This design was run with modified .lib files in place of the original ASAP7 PDK's. Gate delays, capacitances and power were changed (see the excerpt below), so these are not the results of the original ASAP7. The PDK's .lef, .gds and wire RC files are unchanged.

### config.mk
export PLATFORM = asap7
export DESIGN_NAME = inst_memory
export DESIGN_NICKNAME = d
export VERILOG_FILES = /design/src/rtl/inst_memory_pkg.sv /design/src/rtl/inst_byte_assembler.sv /design/src/rtl/inst_memory.sv
export SDC_FILE = /design/constraint.sdc
export NUM_CORES = 1
export LEC_CHECK = 0
export BUFFER_PORTS_ARGS = -buffer_cell BUFx2_ASAP7_75t_R
export CAP_MARGIN = 20
export CORE_MARGIN = 1
export CORE_UTILIZATION = 45
export CORNER = WC
export CTS_CLUSTER_SIZE = 8
export DETAILED_ROUTE_END_ITERATION = 8
export PLACE_DENSITY = 0.66
export SLEW_MARGIN = 15
export SYNTH_ARGS = -nofsm -noshare
export SYNTH_HDL_FRONTEND = slang
export SYNTH_SLANG_ARGS = --single-unit
export WC_NLDM_LIB_FILES = /design/modified/asap7sc7p5t_AO_RVT_SS_nldm_211120.lib /design/modified/asap7sc7p5t_INVBUF_RVT_SS_nldm_220122.lib /design/modified/asap7sc7p5t_OA_RVT_SS_nldm_211120.lib /design/modified/asap7sc7p5t_SIMPLE_RVT_SS_nldm_211120.lib /design/modified/asap7sc7p5t_SEQ_RVT_SS_nldm_220123.lib
### constraint.sdc
# times in ps, capacitances in fF
create_clock -name CLK -period 280 [get_ports CLK]
set_input_delay 0 -clock CLK [delete_from_list [all_inputs] [get_ports CLK]]
set_output_delay 0 -clock CLK [all_outputs]
set_load 0.5 [all_outputs]
### src/rtl/inst_memory_pkg.sv
// -----------------------------------------------------------------------------
// inst_memory_pkg
// Shared constants and types for the instruction memory and its byte loader.
//   BYTES_PER_INST : bytes per instruction word
//   INST_W         : instruction word width in bits
//   byte_idx_t     : index of a byte within an instruction word (0 = MSB)
//   insert_byte()  : place one byte into a word at its big-endian position
// -----------------------------------------------------------------------------
package inst_memory_pkg;

   localparam int BYTES_PER_INST = 4;
   localparam int INST_W         = 32;

   typedef logic [1:0] byte_idx_t;

   localparam byte_idx_t LAST_BYTE_IDX = byte_idx_t'(BYTES_PER_INST - 1);

   // Byte 0 is the most significant byte: the first byte received from the
   // loader ends up in bits [31:24].
   function automatic logic [INST_W-1:0] insert_byte(
      input logic [INST_W-1:0] word,
      input byte_idx_t         idx,
      input logic [7:0]        data
   );
      logic [INST_W-1:0] result;
      result = word;
      case (idx)
         2'd0:    result[31:24] = data;
         2'd1:    result[23:16] = data;
         2'd2:    result[15:8]  = data;
         default: result[7:0]   = data;
      endcase
      return result;
   endfunction

endpackage : inst_memory_pkg

### src/rtl/inst_byte_assembler.sv
// -----------------------------------------------------------------------------
// inst_byte_assembler
// Collects loader bytes into big-endian 32-bit instruction words.
// Ports:
//   clk_i        : clock, all state updates on the rising edge
//   rst_ni       : synchronous active-low reset
//   byte_i       : incoming program byte
//   strobe_i     : byte-valid strobe, one byte accepted per high cycle
//   enable_i     : load mode; low holds the assembler idle and discards
//                  any partially collected word
//   word_valid_o : high in the cycle the fourth byte is accepted
//   word_o       : completed word, meaningful while word_valid_o is high
// -----------------------------------------------------------------------------
module inst_byte_assembler
   import inst_memory_pkg::*;
(
   input  logic              clk_i,
   input  logic              rst_ni,
   input  logic [7:0]        byte_i,
   input  logic              strobe_i,
   input  logic              enable_i,
   output logic              word_valid_o,
   output logic [INST_W-1:0] word_o
);

   byte_idx_t         cnt_q, cnt_d;
   logic [INST_W-1:0] asm_q, asm_d;
   logic              accept;
   logic              last_byte;

   assign accept    = enable_i && strobe_i;
   assign last_byte = (cnt_q == LAST_BYTE_IDX);

   // The completed word is formed combinationally so it can be written to
   // memory in the same cycle the fourth byte arrives.
   assign word_o = insert_byte(asm_q, cnt_q, byte_i);

   // A byte strobed during reset must never reach memory.
   assign word_valid_o = rst_ni && accept && last_byte;

   always_comb begin
      // NOTE: every combinational output gets a default first, so no path
      // leaves a signal unassigned and no latch is inferred; blocking '='
      // belongs here, non-blocking '<=' only in clocked blocks.
      cnt_d = cnt_q;
      asm_d = asm_q;
      if (!enable_i) begin
         cnt_d = '0;
         asm_d = '0;
      end else if (strobe_i) begin
         // Counter is two bits wide, so it returns to 0 after the fourth byte.
         cnt_d = cnt_q + 2'd1;
         asm_d = last_byte ? '0 : word_o;
      end
   end

   always_ff @(posedge clk_i) begin
      if (!rst_ni) begin
         cnt_q <= '0;
         asm_q <= '0;
      end else begin
         cnt_q <= cnt_d;
         asm_q <= asm_d;
      end
   end

endmodule : inst_byte_assembler

### src/rtl/inst_memory.sv
// -----------------------------------------------------------------------------
// inst_memory
// Instruction memory filled byte-by-byte by an external loader and read
// through a registered fetch port.
// Parameters:
//   INST_MEM_WIDTH : word-address width; depth is 2**INST_MEM_WIDTH words
// Ports:
//   CLK           : clock, all state updates on the rising edge
//   reset         : synchronous active-low reset
//   pc            : word address to fetch (used directly as the word index)
//   loader_data   : program byte from the loader
//   loader_enable : high = load mode, low = fetch mode
//   loader_ready  : byte-valid strobe for loader_data
//   inst          : fetched instruction, one cycle after pc is presented
// -----------------------------------------------------------------------------
module inst_memory
   import inst_memory_pkg::*;
#(
   parameter int INST_MEM_WIDTH = 2
) (
   input  logic                      CLK,
   input  logic                      reset,
   input  logic [INST_MEM_WIDTH-1:0] pc,
   input  logic [7:0]                loader_data,
   input  logic                      loader_enable,
   input  logic                      loader_ready,
   output logic [INST_W-1:0]         inst
);

   localparam int DEPTH = 2 ** INST_MEM_WIDTH;

   logic [INST_W-1:0]         mem_q [DEPTH];
   logic [INST_MEM_WIDTH-1:0] wr_ptr_q, wr_ptr_d;
   logic [INST_W-1:0]         inst_q;
   logic                      word_valid;
   logic [INST_W-1:0]         word;

   inst_byte_assembler u_assembler (
      .clk_i        (CLK),
      .rst_ni       (reset),
      .byte_i       (loader_data),
      .strobe_i     (loader_ready),
      .enable_i     (loader_enable),
      .word_valid_o (word_valid),
      .word_o       (word)
   );

   // Each load session starts at word 0; the pointer wraps naturally at the
   // top of the array, so later words overwrite the oldest ones.
   always_comb begin
      wr_ptr_d = wr_ptr_q;
      if (!loader_enable) begin
         wr_ptr_d = '0;
      end else if (word_valid) begin
         wr_ptr_d = wr_ptr_q + 1'b1;
      end
   end

   always_ff @(posedge CLK) begin
      if (!reset) begin
         wr_ptr_q <= '0;
      end else begin
         wr_ptr_q <= wr_ptr_d;
      end
   end

   // NOTE: the memory array is deliberately left out of reset; clearing it
   // would prevent block-RAM inference, and its contents are undefined until
   // the loader writes them.
   always_ff @(posedge CLK) begin
      if (word_valid) begin
         mem_q[wr_ptr_q] <= word;
      end
   end

   // Registered read. With non-blocking updates a same-address write in the
   // same cycle is not yet visible, giving read-before-write behaviour.
   always_ff @(posedge CLK) begin
      if (!reset) begin
         inst_q <= '0;
      end else begin
         inst_q <= mem_q[pc];
      end
   end

   assign inst = inst_q;

endmodule : inst_memory

### asap7_excerpts/config.mk
# From asap7/config.mk (excerpt)
# The design's config.mk overrides what is set with ?=.
export DONT_USE_CELLS          = *x1p*_ASAP7* *xp*_ASAP7*
export DONT_USE_CELLS          += SDF* ICG*
export IO_PLACER_H             ?= M4
export IO_PLACER_V             ?= M5
export PLACE_DENSITY ?= 0.60
export MIN_ROUTING_LAYER       ?= M2
export MIN_CLK_ROUTING_LAYER   ?= M4
export MAX_ROUTING_LAYER       ?= M7
### asap7_excerpts/tech.lef
# From asap7/lef/asap7_tech_1x_201209.lef (excerpt)
LAYER M1
  TYPE ROUTING ;
  DIRECTION VERTICAL ;
  PITCH 0.036 ;
  WIDTH 0.018 ;
END M1
LAYER M2
  TYPE ROUTING ;
  DIRECTION HORIZONTAL ;
  WIDTH 0.018 ;
  PITCH 0.045 0.036 ;
END M2
LAYER M3
  TYPE ROUTING ;
  DIRECTION VERTICAL ;
  PITCH 0.036 ;
  WIDTH 0.018 ;
END M3
LAYER M4
  TYPE ROUTING ;
  DIRECTION HORIZONTAL ;
  PITCH 0.048 ;
  WIDTH 0.024 ;
END M4
LAYER M5
  TYPE ROUTING ;
  DIRECTION VERTICAL ;
  PITCH 0.048 ;
  WIDTH 0.024 ;
END M5
LAYER M6
  TYPE ROUTING ;
  DIRECTION HORIZONTAL ;
  PITCH 0.064 ;
  WIDTH 0.032 ;
END M6
LAYER M7
  TYPE ROUTING ;
  DIRECTION VERTICAL ;
  PITCH 0.064 ;
  WIDTH 0.032 ;
  TYPE ROUTING ;
  DIRECTION VERTICAL ;
END M7
# From asap7/lef/asap7sc7p5t_28_R_1x_220121a.lef (excerpt)
SITE asap7sc7p5t
  CLASS CORE ;
  SIZE 0.054 BY 0.270 ;
END asap7sc7p5t
### asap7_excerpts/setRC.tcl
# From asap7/setRC.tcl (excerpt)
# Resistance in kohm and capacitance in fF, per um of wire. Final timing uses extracted values instead.
set_layer_rc -layer M2 -resistance 4.62311E-02 -capacitance 1.84542E-01
set_layer_rc -layer M3 -resistance 3.63251E-02 -capacitance 1.53955E-01
set_layer_rc -layer M4 -resistance 2.03083E-02 -capacitance 1.89434E-01
set_layer_rc -layer M5 -resistance 1.93005E-02 -capacitance 1.71593E-01
set_layer_rc -layer M6 -resistance 1.18619E-02 -capacitance 1.76146E-01
set_layer_rc -layer M7 -resistance 1.25311E-02 -capacitance 1.47030E-01
set_wire_rc -signal -resistance 3.23151E-02 -capacitance 1.73323E-01
set_wire_rc -clock -resistance 5.13971E-02 -capacitance 1.44549E-01
### asap7_excerpts/modified/cells.lib
/* Modified .lib (not the original ASAP7 values) */
/* An excerpt, not the whole library; the values are the modified ones that the flow read. Cells:
   for some kinds of gate, the type with the most instances after synthesis. It also covers part of
   the worst setup path after synthesis. Delay tables are given for some arcs of that path, cut to
   the rows and columns near its slews and loads. Where several tables fit an arc's edges, the
   slowest sets its delay; tables that set no delay on this path are left out. Further tables are
   examples, with their first few index points only. All files have the units and conditions of the
   first. Everything else is left out. */
/* /design/modified/asap7sc7p5t_AO_RVT_SS_nldm_211120.lib (modified) */
library (asap7sc7p5t_AO_RVT_SS_nldm_211120) {
  delay_model : table_lookup;
  capacitive_load_unit (1,ff);
  leakage_power_unit : "1pW";
  time_unit : "1ps";
  voltage_unit : "1V";
  input_threshold_pct_fall : 50;
  input_threshold_pct_rise : 50;
  nom_voltage : 0.63;
  output_threshold_pct_fall : 50;
  output_threshold_pct_rise : 50;
  slew_lower_threshold_pct_fall : 10;
  slew_lower_threshold_pct_rise : 10;
  slew_upper_threshold_pct_fall : 90;
  slew_upper_threshold_pct_rise : 90;
  lu_table_template (delay_template_7x7_x1) {
    variable_1 : input_net_transition;
    variable_2 : total_output_net_capacitance;
  }
  cell (AO21x1_ASAP7_75t_R) {
    area : 0.08748;
    leakage_power () {
      value : 861.608;
    }
    pin (Y) {
      direction : output;
      function : "(A1 * A2) + (B)";
      timing () {
        related_pin : "A1";
        timing_sense : positive_unate;
        timing_type : combinational;
        cell_rise (delay_template_7x7_x1) {
          index_1 ("5, 10");
          index_2 ("0.72, 1.44");
          values ( \
            "18.8884, 22.9077", \
            "19.855, 23.8767" \
          );
        }
      }
    }
    pin (A1) {
      direction : input;
      capacitance : 0.560812;
    }
    pin (A2) {
      direction : input;
      capacitance : 0.575795;
    }
    pin (B) {
      direction : input;
      capacitance : 0.576764;
    }
  }
}
/* /design/modified/asap7sc7p5t_INVBUF_RVT_SS_nldm_220122.lib (modified) */
library (asap7sc7p5t_INVBUF_RVT_SS_nldm_211120) {
  lu_table_template (delay_template_7x7_x1) {
    variable_1 : input_net_transition;
    variable_2 : total_output_net_capacitance;
  }
  cell (BUFx12f_ASAP7_75t_R) {
    area : 0.26244;
    pin (Y) {
      direction : output;
      function : "A";
      timing () {
        related_pin : "A";
        timing_sense : positive_unate;
        timing_type : combinational;
        cell_fall (delay_template_7x7_x1) {
          index_1 ("10, 20, 40, 80");
          index_2 ("5.76, 11.52, 23.04");
          values ( \
            "18.104, 20.568, 24.7338", \
            "20.6321, 23.1035, 27.224", \
            "25.4927, 28.0208, 32.1675", \
            "32.5659, 35.2296, 39.5777" \
          );
        }
      }
    }
    pin (A) {
      direction : input;
      capacitance : 1.76239;
    }
  }
  cell (BUFx2_ASAP7_75t_R) {
    area : 0.0729;
    leakage_power () {
      value : 1263.55;
    }
    pin (Y) {
      direction : output;
      function : "A";
    }
    pin (A) {
      direction : input;
      capacitance : 0.410265;
    }
  }
  cell (INVx1_ASAP7_75t_R) {
    area : 0.04374;
    leakage_power () {
      value : 275.792;
    }
    pin (Y) {
      direction : output;
      function : "!A";
      timing () {
        related_pin : "A";
        timing_sense : negative_unate;
        timing_type : combinational;
        cell_rise (delay_template_7x7_x1) {
          index_1 ("5, 10, 20");
          index_2 ("0.72, 1.44, 2.88");
          values ( \
            "7.05458, 10.3825, 16.9539", \
            "8.3109, 11.6618, 18.2407", \
            "10.7991, 14.2204, 20.8141" \
          );
        }
      }
    }
    pin (A) {
      direction : input;
      capacitance : 0.572978;
    }
  }
}
/* /design/modified/asap7sc7p5t_OA_RVT_SS_nldm_211120.lib (modified) */
library (asap7sc7p5t_OA_RVT_SS_nldm_211120) {
  lu_table_template (delay_template_7x7_x1) {
    variable_1 : input_net_transition;
    variable_2 : total_output_net_capacitance;
  }
  power_lut_template (power_template_7x7_x1) {
    variable_1 : input_transition_time;
    variable_2 : total_output_net_capacitance;
  }
  cell (OA21x2_ASAP7_75t_R) {
    area : 0.10206;
    leakage_power () {
      value : 1447.49;
    }
    pin (Y) {
      direction : output;
      function : "(A1 * B) + (A2 * B)";
      timing () {
        related_pin : "B";
        timing_sense : positive_unate;
        timing_type : combinational;
        when : "(A1 * !A2)";
        cell_rise (delay_template_7x7_x1) {
          index_1 ("10, 20, 40");
          index_2 ("1.44, 2.88, 5.76");
          values ( \
            "28.8072, 33.8959, 42.811", \
            "31.0094, 36.108, 45.0257", \
            "35.365, 40.4606, 49.3768" \
          );
        }
      }
      internal_power () {
        related_pin : "B";
        when : "(!A1 * A2)";
        rise_power (power_template_7x7_x1) {
          index_1 ("5, 10, 20");
          index_2 ("1.44, 2.88, 5.76");
          values ( \
            "0.115629, 0.120709, 0.125441", \
            "0.114012, 0.118912, 0.123726", \
            "0.111279, 0.115717, 0.120524" \
          );
        }
      }
    }
    pin (A1) {
      direction : input;
      capacitance : 0.589956;
    }
    pin (A2) {
      direction : input;
      capacitance : 0.624363;
    }
    pin (B) {
      direction : input;
      capacitance : 0.611349;
    }
  }
}
/* /design/modified/asap7sc7p5t_SIMPLE_RVT_SS_nldm_211120.lib (modified) */
library (asap7sc7p5t_SIMPLE_RVT_SS_nldm_211120) {
  lu_table_template (delay_template_7x7_x1) {
    variable_1 : input_net_transition;
    variable_2 : total_output_net_capacitance;
  }
  power_lut_template (power_template_7x7_x1) {
    variable_1 : input_transition_time;
    variable_2 : total_output_net_capacitance;
  }
  cell (AND3x1_ASAP7_75t_R) {
    area : 0.08748;
    leakage_power () {
      value : 1236.4;
    }
    pin (Y) {
      direction : output;
      function : "(A * B * C)";
      timing () {
        related_pin : "A";
        timing_sense : positive_unate;
        timing_type : combinational;
        cell_rise (delay_template_7x7_x1) {
          index_1 ("5, 10, 20");
          index_2 ("0.72, 1.44, 2.88");
          values ( \
            "21.0359, 24.8627, 31.5015", \
            "21.83, 25.6342, 32.292", \
            "23.6501, 27.4655, 34.1186" \
          );
        }
      }
    }
    pin (A) {
      direction : input;
      capacitance : 0.521235;
    }
    pin (B) {
      direction : input;
      capacitance : 0.485576;
    }
    pin (C) {
      direction : input;
      capacitance : 0.484826;
    }
  }
  cell (NAND2x1_ASAP7_75t_R) {
    area : 0.08748;
    leakage_power () {
      value : 713.93;
    }
    pin (Y) {
      direction : output;
      function : "(!A) + (!B)";
      timing () {
        related_pin : "B";
        timing_sense : negative_unate;
        timing_type : combinational;
        cell_rise (delay_template_7x7_x1) {
          index_1 ("10, 20");
          index_2 ("0.72, 1.44");
          values ( \
            "6.70133, 9.07838", \
            "8.42304, 10.7135" \
          );
        }
      }
      internal_power () {
        related_pin : "B";
        rise_power (power_template_7x7_x1) {
          index_1 ("5, 10, 20");
          index_2 ("0.72, 1.44, 2.88");
          values ( \
            "0.10219, 0.105387, 0.107712", \
            "0.0979935, 0.101996, 0.104768", \
            "0.0947344, 0.0968933, 0.100934" \
          );
        }
      }
    }
    pin (A) {
      direction : input;
      capacitance : 0.91565;
    }
    pin (B) {
      direction : input;
      capacitance : 0.9152;
    }
  }
  cell (NOR2x1_ASAP7_75t_R) {
    area : 0.08748;
    leakage_power () {
      value : 595.113;
    }
    pin (Y) {
      direction : output;
      function : "(!A * !B)";
      timing () {
        related_pin : "A";
        timing_sense : negative_unate;
        timing_type : combinational;
        cell_rise (delay_template_7x7_x1) {
          index_1 ("5, 10, 20");
          index_2 ("0.72, 1.44");
          values ( \
            "11.2952, 15.0618", \
            "12.6172, 16.4117", \
            "14.9058, 18.7287" \
          );
        }
      }
    }
    pin (A) {
      direction : input;
      capacitance : 0.846185;
    }
    pin (B) {
      direction : input;
      capacitance : 0.860089;
    }
  }
  cell (OR2x6_ASAP7_75t_R) {
    area : 0.17496;
    pin (Y) {
      direction : output;
      function : "(A) + (B)";
      timing () {
        related_pin : "A";
        timing_sense : positive_unate;
        timing_type : combinational;
        cell_fall (delay_template_7x7_x1) {
          index_1 ("5, 10");
          index_2 ("2.88, 5.76");
          values ( \
            "23.4114, 26.0713", \
            "24.3031, 26.9299" \
          );
        }
      }
    }
    pin (A) {
      direction : input;
      capacitance : 1.12025;
    }
    pin (B) {
      direction : input;
      capacitance : 1.10337;
    }
  }
  cell (OR5x1_ASAP7_75t_R) {
    area : 0.11664;
    leakage_power () {
      value : 357.913;
    }
    pin (Y) {
      direction : output;
      function : "(A) + (B) + (C) + (D) + (E)";
    }
    pin (A) {
      direction : input;
      capacitance : 0.570008;
    }
    pin (B) {
      direction : input;
      capacitance : 0.512992;
    }
    pin (C) {
      direction : input;
      capacitance : 0.511169;
    }
    pin (D) {
      direction : input;
      capacitance : 0.512679;
    }
    pin (E) {
      direction : input;
      capacitance : 0.556571;
    }
  }
}
/* /design/modified/asap7sc7p5t_SEQ_RVT_SS_nldm_220123.lib (modified) */
library (asap7sc7p5t_SEQ_RVT_SS_nldm_220123) {
  lu_table_template (delay_template_7x7) {
    variable_1 : input_net_transition;
    variable_2 : total_output_net_capacitance;
  }
  power_lut_template (passive_power_template_7x1) {
    variable_1 : input_transition_time;
  }
  cell (DFFHQNx1_ASAP7_75t_R) {
    area : 0.2916;
    leakage_power () {
      value : 1983.39;
    }
    pin (QN) {
      direction : output;
      function : "IQN";
      timing () {
        related_pin : "CLK";
        timing_sense : non_unate;
        timing_type : rising_edge;
        cell_fall (delay_template_7x7) {
          index_1 ("5, 10");
          index_2 ("1.44, 2.88");
          values ( \
            "72.6164, 84.9096", \
            "74.3165, 86.622" \
          );
        }
      }
    }
    pin (CLK) {
      direction : input;
      capacitance : 0.397508;
      internal_power () {
        when : "(!D * !QN)";
        fall_power (passive_power_template_7x1) {
          index_1 ("5, 10");
          values ( \
            "0.370068, 0.368343" \
          );
        }
      }
    }
    pin (D) {
      direction : input;
      capacitance : 0.467006;
    }
    ff (IQN,IQNN) {
      clocked_on : "CLK";
      next_state : "!D";
    }
  }
}
The following results are with the modified .lib, not the original.
-- Word level (Yosys, flattened, before mapping)
Memory sizes are Yosys's and may differ from the RTL's. A register that Yosys moved wholly into a read port is not among the register bits.
Index checks and enable logic that the tools add are counted.
- bits in registers: 36
- memory bits (writable): 128
- bits of input ports: 14
- output and inout port bits: 32
- word-level logic and storage cells: 23
- memories kept: 1
- memory list (memory ; depth ; bits a word ; rd ports ; clocked after Yosys merged registers in ; write ports ; line ; RTL):
    mem_q ; 4 ; 32 ; 1 ; 1 ; 1 ; inst_memory.sv:32 ; logic [INST_W-1:0] mem_q [DEPTH];
- add/subtract/negate cells: 2
- equal/unequal tests: 3
- multiplexer cells: 7
- reductions and logical operators: 7
- operators by type and width (cell ; count):
    32-bit 2-to-1 mux ; 1
    8-bit 2-to-1 mux ; 4
    2-bit by 1-bit adder with 2-bit output, second input constant ; 2
    2-bit equality test, second input constant ; 2
    1-bit logical AND ; 3
    3-bit OR reduction ; 1
    2-bit by 1-bit equality test with 1-bit output, second input constant ; 1
    2-bit logical NOT ; 1
    1-bit 2-to-1 mux ; 2
    2-bit AND reduction ; 1
    1-bit logical NOT ; 1

-- Logic depth before layout (Yosys ltp)
- word-level depth: 5
- mapped depth: 8
- depth with buffers taken out: 4

-- Cells and area by module
Synthesis repeated with hierarchy kept, for this count alone.
- cell total of the unflattened synthesis: 1035
- area total of the unflattened synthesis: 130.272 um^2
- modules (own cells, without submodules) (module ; times used ; cells an instance ; area an instance (um^2) ; seq. area each (um^2)):
    inst_memory ; 1 ; 787 ; 100.267 ; 47.239
    inst_byte_assembler ; 1 ; 248 ; 30.006 ; 9.914

-- Least setup slack after synthesis
No wires, ideal clock.
- path kind: register -> register
- from: register u_assembler.cnt_q[1]
- to: memory mem_q[3][16]
- setup time: 26.1 ps
- data arrival time: 250.9 ps
- required time: 253.9 ps
- path slack: 3.0 ps
- stages on the path, launching flop included: 8
- buffers on the path: 3
- period minus slack after synthesis: 277.0 ps
- cells stage by stage: DFFHQNx1 > BUFx12f > OR2x6 > OR5x1 > BUFx12f > BUFx12f > NAND2x1 > OA21x2
- word-level cells in the longest chain between the ends: 4
- elaborated cells between the ends (all ways): 6
- those cells by class: 2 x eq/ne; 3 x mux; 1 x reduce/logical
- RTL lines (item ; line ; RTL):
    from (decl) ; inst_byte_assembler.sv:26 ; byte_idx_t cnt_q, cnt_d;
    from (signal assigned) ; inst_byte_assembler.sv:62 ; cnt_q <= cnt_d;
    2-bit equality test ; inst_byte_assembler.sv:32 ; assign last_byte = (cnt_q == LAST_BYTE_IDX);
    1-bit logical AND ; inst_byte_assembler.sv:39 ; assign word_valid_o = rst_ni && accept && last_byte;
    1-bit 2-to-1 mux ; inst_memory.sv:71 ; if (word_valid) begin
    1-bit 2-to-1 mux (implied by the code) ; inst_memory.sv:72 ; mem_q[wr_ptr_q] <= word;
    to (decl) ; inst_memory.sv:32 ;
Parallel ways exist; a longest one is shown, timed or not.

-- Worst setup path in the final report
- from: register u_assembler.cnt_q[1]
- to: memory mem_q[0][9]
Same word-level chain as after synthesis.

-- Cells and area after synthesis, for the excerpt's cell types
- instances and area (library cell ; count ; total area (um^2)):
    DFFHQNx1 ; 196 ; 57.154
    OA21x2 ; 179 ; 18.269
    NAND2x1 ; 166 ; 14.522
    INVx1 ; 125 ; 5.468
    AO21x1 ; 65 ; 5.686
    AND3x1 ; 41 ; 3.587
    BUFx2 ; 39 ; 2.843
    NOR2x1 ; 34 ; 2.974
    BUFx12f ; 22 ; 5.774
    OR5x1 ; 3 ; 0.350
    OR2x6 ; 1 ; 0.175
    other types (10) ; 90 ; 10.119
    total ; 961 ; 126.919

-- Worst setup path after synthesis, arc by arc
No wires, ideal clock.
- path kind: register -> register
- launch clock arrival: 0.0 ps
- arcs (library cell ; arc ; transitions ; input transition (ps) ; fanout ; load (fF) ; arc delay (ps)):
    DFFHQNx1 ; CLK -> QN ; rise -> fall ; 0.0 ; 1 ; 1.76 ; 73.7
    BUFx12f ; A -> Y ; fall -> fall ; 40.8 ; 10 ; 6.33 ; 25.9
    OR2x6 ; A -> Y ; fall -> fall ; 10.0 ; 4 ; 2.14 ; 23.6
    OR5x1 ; E -> Y ; fall -> fall ; 10.5 ; 1 ; 1.76 ; 49.7
    BUFx12f ; A -> Y ; fall -> fall ; 22.9 ; 10 ; 14.23 ; 24.8
    BUFx12f ; A -> Y ; fall -> fall ; 14.5 ; 10 ; 9.15 ; 20.7
    NAND2x1 ; B -> Y ; fall -> rise ; 11.2 ; 1 ; 0.61 ; 6.6
    OA21x2 ; B -> Y ; rise -> rise ; 12.7 ; 1 ; 0.47 ; 26.0
- data arrival time: 250.9 ps
- required time: 253.9 ps
- path slack: 3.1 ps

The following results are with the modified .lib, not the original.
==> implementation parameters <==
Parameter                              Value

Die
  Placeable core region    276 µm²
  Placement row count    61
  Floorplan die height    roughly 19 µm
  Effective utilization at floorplan    46.0%
  Full die area    353 µm²
  Width of the die    18.8 µm
  Ports placed on the boundary    46

Routing
  WL final    2260 µm
  Detailed-routing iteration count for the pre-antenna-repair pass    3
  Number of vias after detailed routing    7,974
  Remaining routing DRC violations    0
  Antenna-violating nets left    0
  Average wire per cell in the routed design    between 1.5 and 2 µm
  Via-to-Cell Ratio    6.87
  Violation count after the first detailed-route iteration    131

Setup path
  Critical Path AT    roughly 350 ps
  Register-to-Register Setup Slack    around 4.3 ps
  CP endpoint kind    flop
  Critical path required time    351 ps
  Critical path start-end classification    reg -> reg
  Worst Reg-to-Reg Cells    5
  Capture instance of the worst register-to-register path    mem_q[0][9]
  FF-to-FF Start    u_assembler.cnt_q[1]
  Worst-path maximum fanout    26
  Critical path launch point type    flop

Timing
  Minimum clock period after layout    276 ps
  Setup clock skew after layout    6.15 ps
  Max-Slew Margin vs Limit    approximately two thirds
  Number of hold violations in the final report    0
  Slew Viols, Final    0
  Final Setup Violations    0
  Final period utilization    98.5%
  RSZ-0062 raised after global routing    yes
  Post-Route Hold Slack    2.40 ps
  Slew at the pin closest to its max-slew limit    109 ps
  Highest Clock Rate    3.63 GHz

Synthesis
  Biggest area consumer among synthesized cells    DFFHQNx1
  Number of instances in the synthesized netlist    a little under 1,000
  Mean instance size in the synthesized netlist    between 0.1 and 0.15 µm²
  Sequential cell area fraction in the yosys report    45.0%
  Number of flip-flops and latches in the synthesized netlist    196
  Area of the mapped netlist    127 µm²
  Ys Warns    1
  Proportion of netlist area held by the largest area contributor    between 40 and 50%
  Unique masters post-synth    21
  Total nets after synthesis    975
  Main area contributors after synthesis    DFFHQNx1, OA21x2, NAND2x1

Outcome
  Result of the run    finished, final reports clean

Final layout
  Layout Cell Area excl Fill    ~140 µm²
  Most common cell after layout, fill and taps aside    DFFHQNx1
  Final layout net count    1,039
  Share of cells above drive strength 1    38.9%
  Layout filler cell count    around 1,400
  # diodes    0
  Register area    57.2 µm²
  Utilization after layout    between 40% and 50%
  Final cell count without fillers    ~1,200
  Footprint of the multi-input gates    54.8 µm²
  Area growth from synthesis to layout    7.86%
  Leading cell types in the layout, fill and taps excluded    DFFHQNx1, OA21x2, NAND2x1, INVx1, BUFx2

CTS
  Root cell of the clock tree    BUFx4
  Clk buf depth    2
  Number of buffers created by CTS    17
  Clock insertion delay at the later pin of the skew report    79 ps
  Sink Count    196
  Clock tree from TritonCTS    built
  Number of H-tree levels    4
  Clk pin slew, worst setup/hold paths    18 ps

Global routing
  Remaining Overflow, GRT    0
  Largest net degree at the start of global routing    35
  Total routing resource utilization after global routing    7.98%
  Global-route wire length before repair    3560 µm
  Vias in the first global route    6,980

Min path
  Worst hold path cell count    5
  Hold Path Class    in -> reg
  Source of the worst hold timing path    loader_ready
  Min-Delay Endpoint    wr_ptr_q[0]

Placed design
  Hpwl dp    roughly 1400 µm
  Global placement routability congestion    0.551
  Port buffer count    between 40 and 50
  Placed Instance Area    129 µm²
  Number of placed cells counting well taps    1,100

Run
  Count of maximum capacitance violations    0

Power and ir drop
  Maximum resistive drop on vdd    between 2 and 3 mV
  Sum of internal, switching and leakage power    0.00102 W
  Areal power density over the cells    7460 nW/µm²
  Leak Pwr    between 1000 and 1500 nW
synthesized netlist by cell type, drive strengths merged:
cell,instances
OA211,64
NOR2,34
OR3,1
OR5,3
OA21,179
AND2,3
DFFHQN,196
OR2,1
AND4,2
BUF,71
AO21,65
OAI21,1
AO32,8
AND3,41
INV,126
NAND2,166
through the flow:
step	TNS (ps)	worst slack, ps
2_1_floorplan	0	3.05
3_3_place_gp	0	5.91
3_5_place_dp	0	6.33
4_1_cts	0	2.10
5_1_grt	-17.4	-2.94
6_report	0	4.30
layout make-up:
cell class / instances / area share [%]
clock inverters: 10 / 0.767
flip-flops and latches: 196 / 41.8
multi-input cells: 568 / 40.1
clock buffers: 22 / 2.85
inverters: 126 / 4.04
repair buffers: 116 / 7.92
well taps: 122 / 2.60
flip-flops by register name, indices dropped and copies added (netlist names):
| register | cells |
|---|---|
| mem_q | 128 |
| inst | 32 |
| u_assembler.asm_q | 32 |
| u_assembler.cnt_q | 2 |
| wr_ptr_q | 2 |
per-layer routing:
metal | track usage (%) | vias up | wire length [µm]
M1 | - | 3277 | -
M2 | 21.1 | 4339 | 1050
M3 | 14.6 | 316 | 1000
M4 | 1.68 | 42 | 163
M5 | 1.93 | 0 | 42
M6 | 0 | 0 | 0
M7 | 0 | - | 0
worst max-delay path by stage:
| stage | from | endpoint | cells after the start |
|---|---|---|---|
| after floorplan | u_assembler.cnt_q[1] | mem_q[3][16] | 7 |
| after global placement | u_assembler.cnt_q[1] | mem_q[2][8] | 6 |
| after detailed placement | u_assembler.cnt_q[1] | mem_q[2][12] | 5 |
| after CTS | u_assembler.cnt_q[1] | mem_q[1][14] | 7 |
| after global routing | u_assembler.cnt_q[1] | mem_q[2][8] | 5 |
| final | u_assembler.cnt_q[1] | mem_q[0][9] | 5 |
cell families after synthesis:
family                 count (synthesis)  share of synthesized area [%]
buffers and inverters                197                           11.9
AOI/OAI and AO/OA                    317                           25.6
DFF                                  196                           45.0
and+or+nand+nor                      251                           17.5
critical path, stage by stage, from the launching register on:
cell and delay [ps]:
DFFHQNx1 88, OR2x6 31, OR5x1 57, BUFx12f 28, BUFx3 25, OA21x2 30
report_power, final:
part	internal (W)	leakage (nW)	switching [W]
clock	0.000138	57.3	0.000215
combinational	0.0000464	685	0.0000531
sequential	0.000556	369	0.0000123
total	0.000740	1110	0.000280
what timing repair did:
item / CTS / global route
hold buffers: 27 / 0
hold endpoints to repair: 64 / 0
setup buffers: 1 / 0
gates resized for setup: 0 / 22
pin swaps: 0 / 2
endpoints found under the setup margin: 1 / 83
Power figures use the tool's default switching activity.
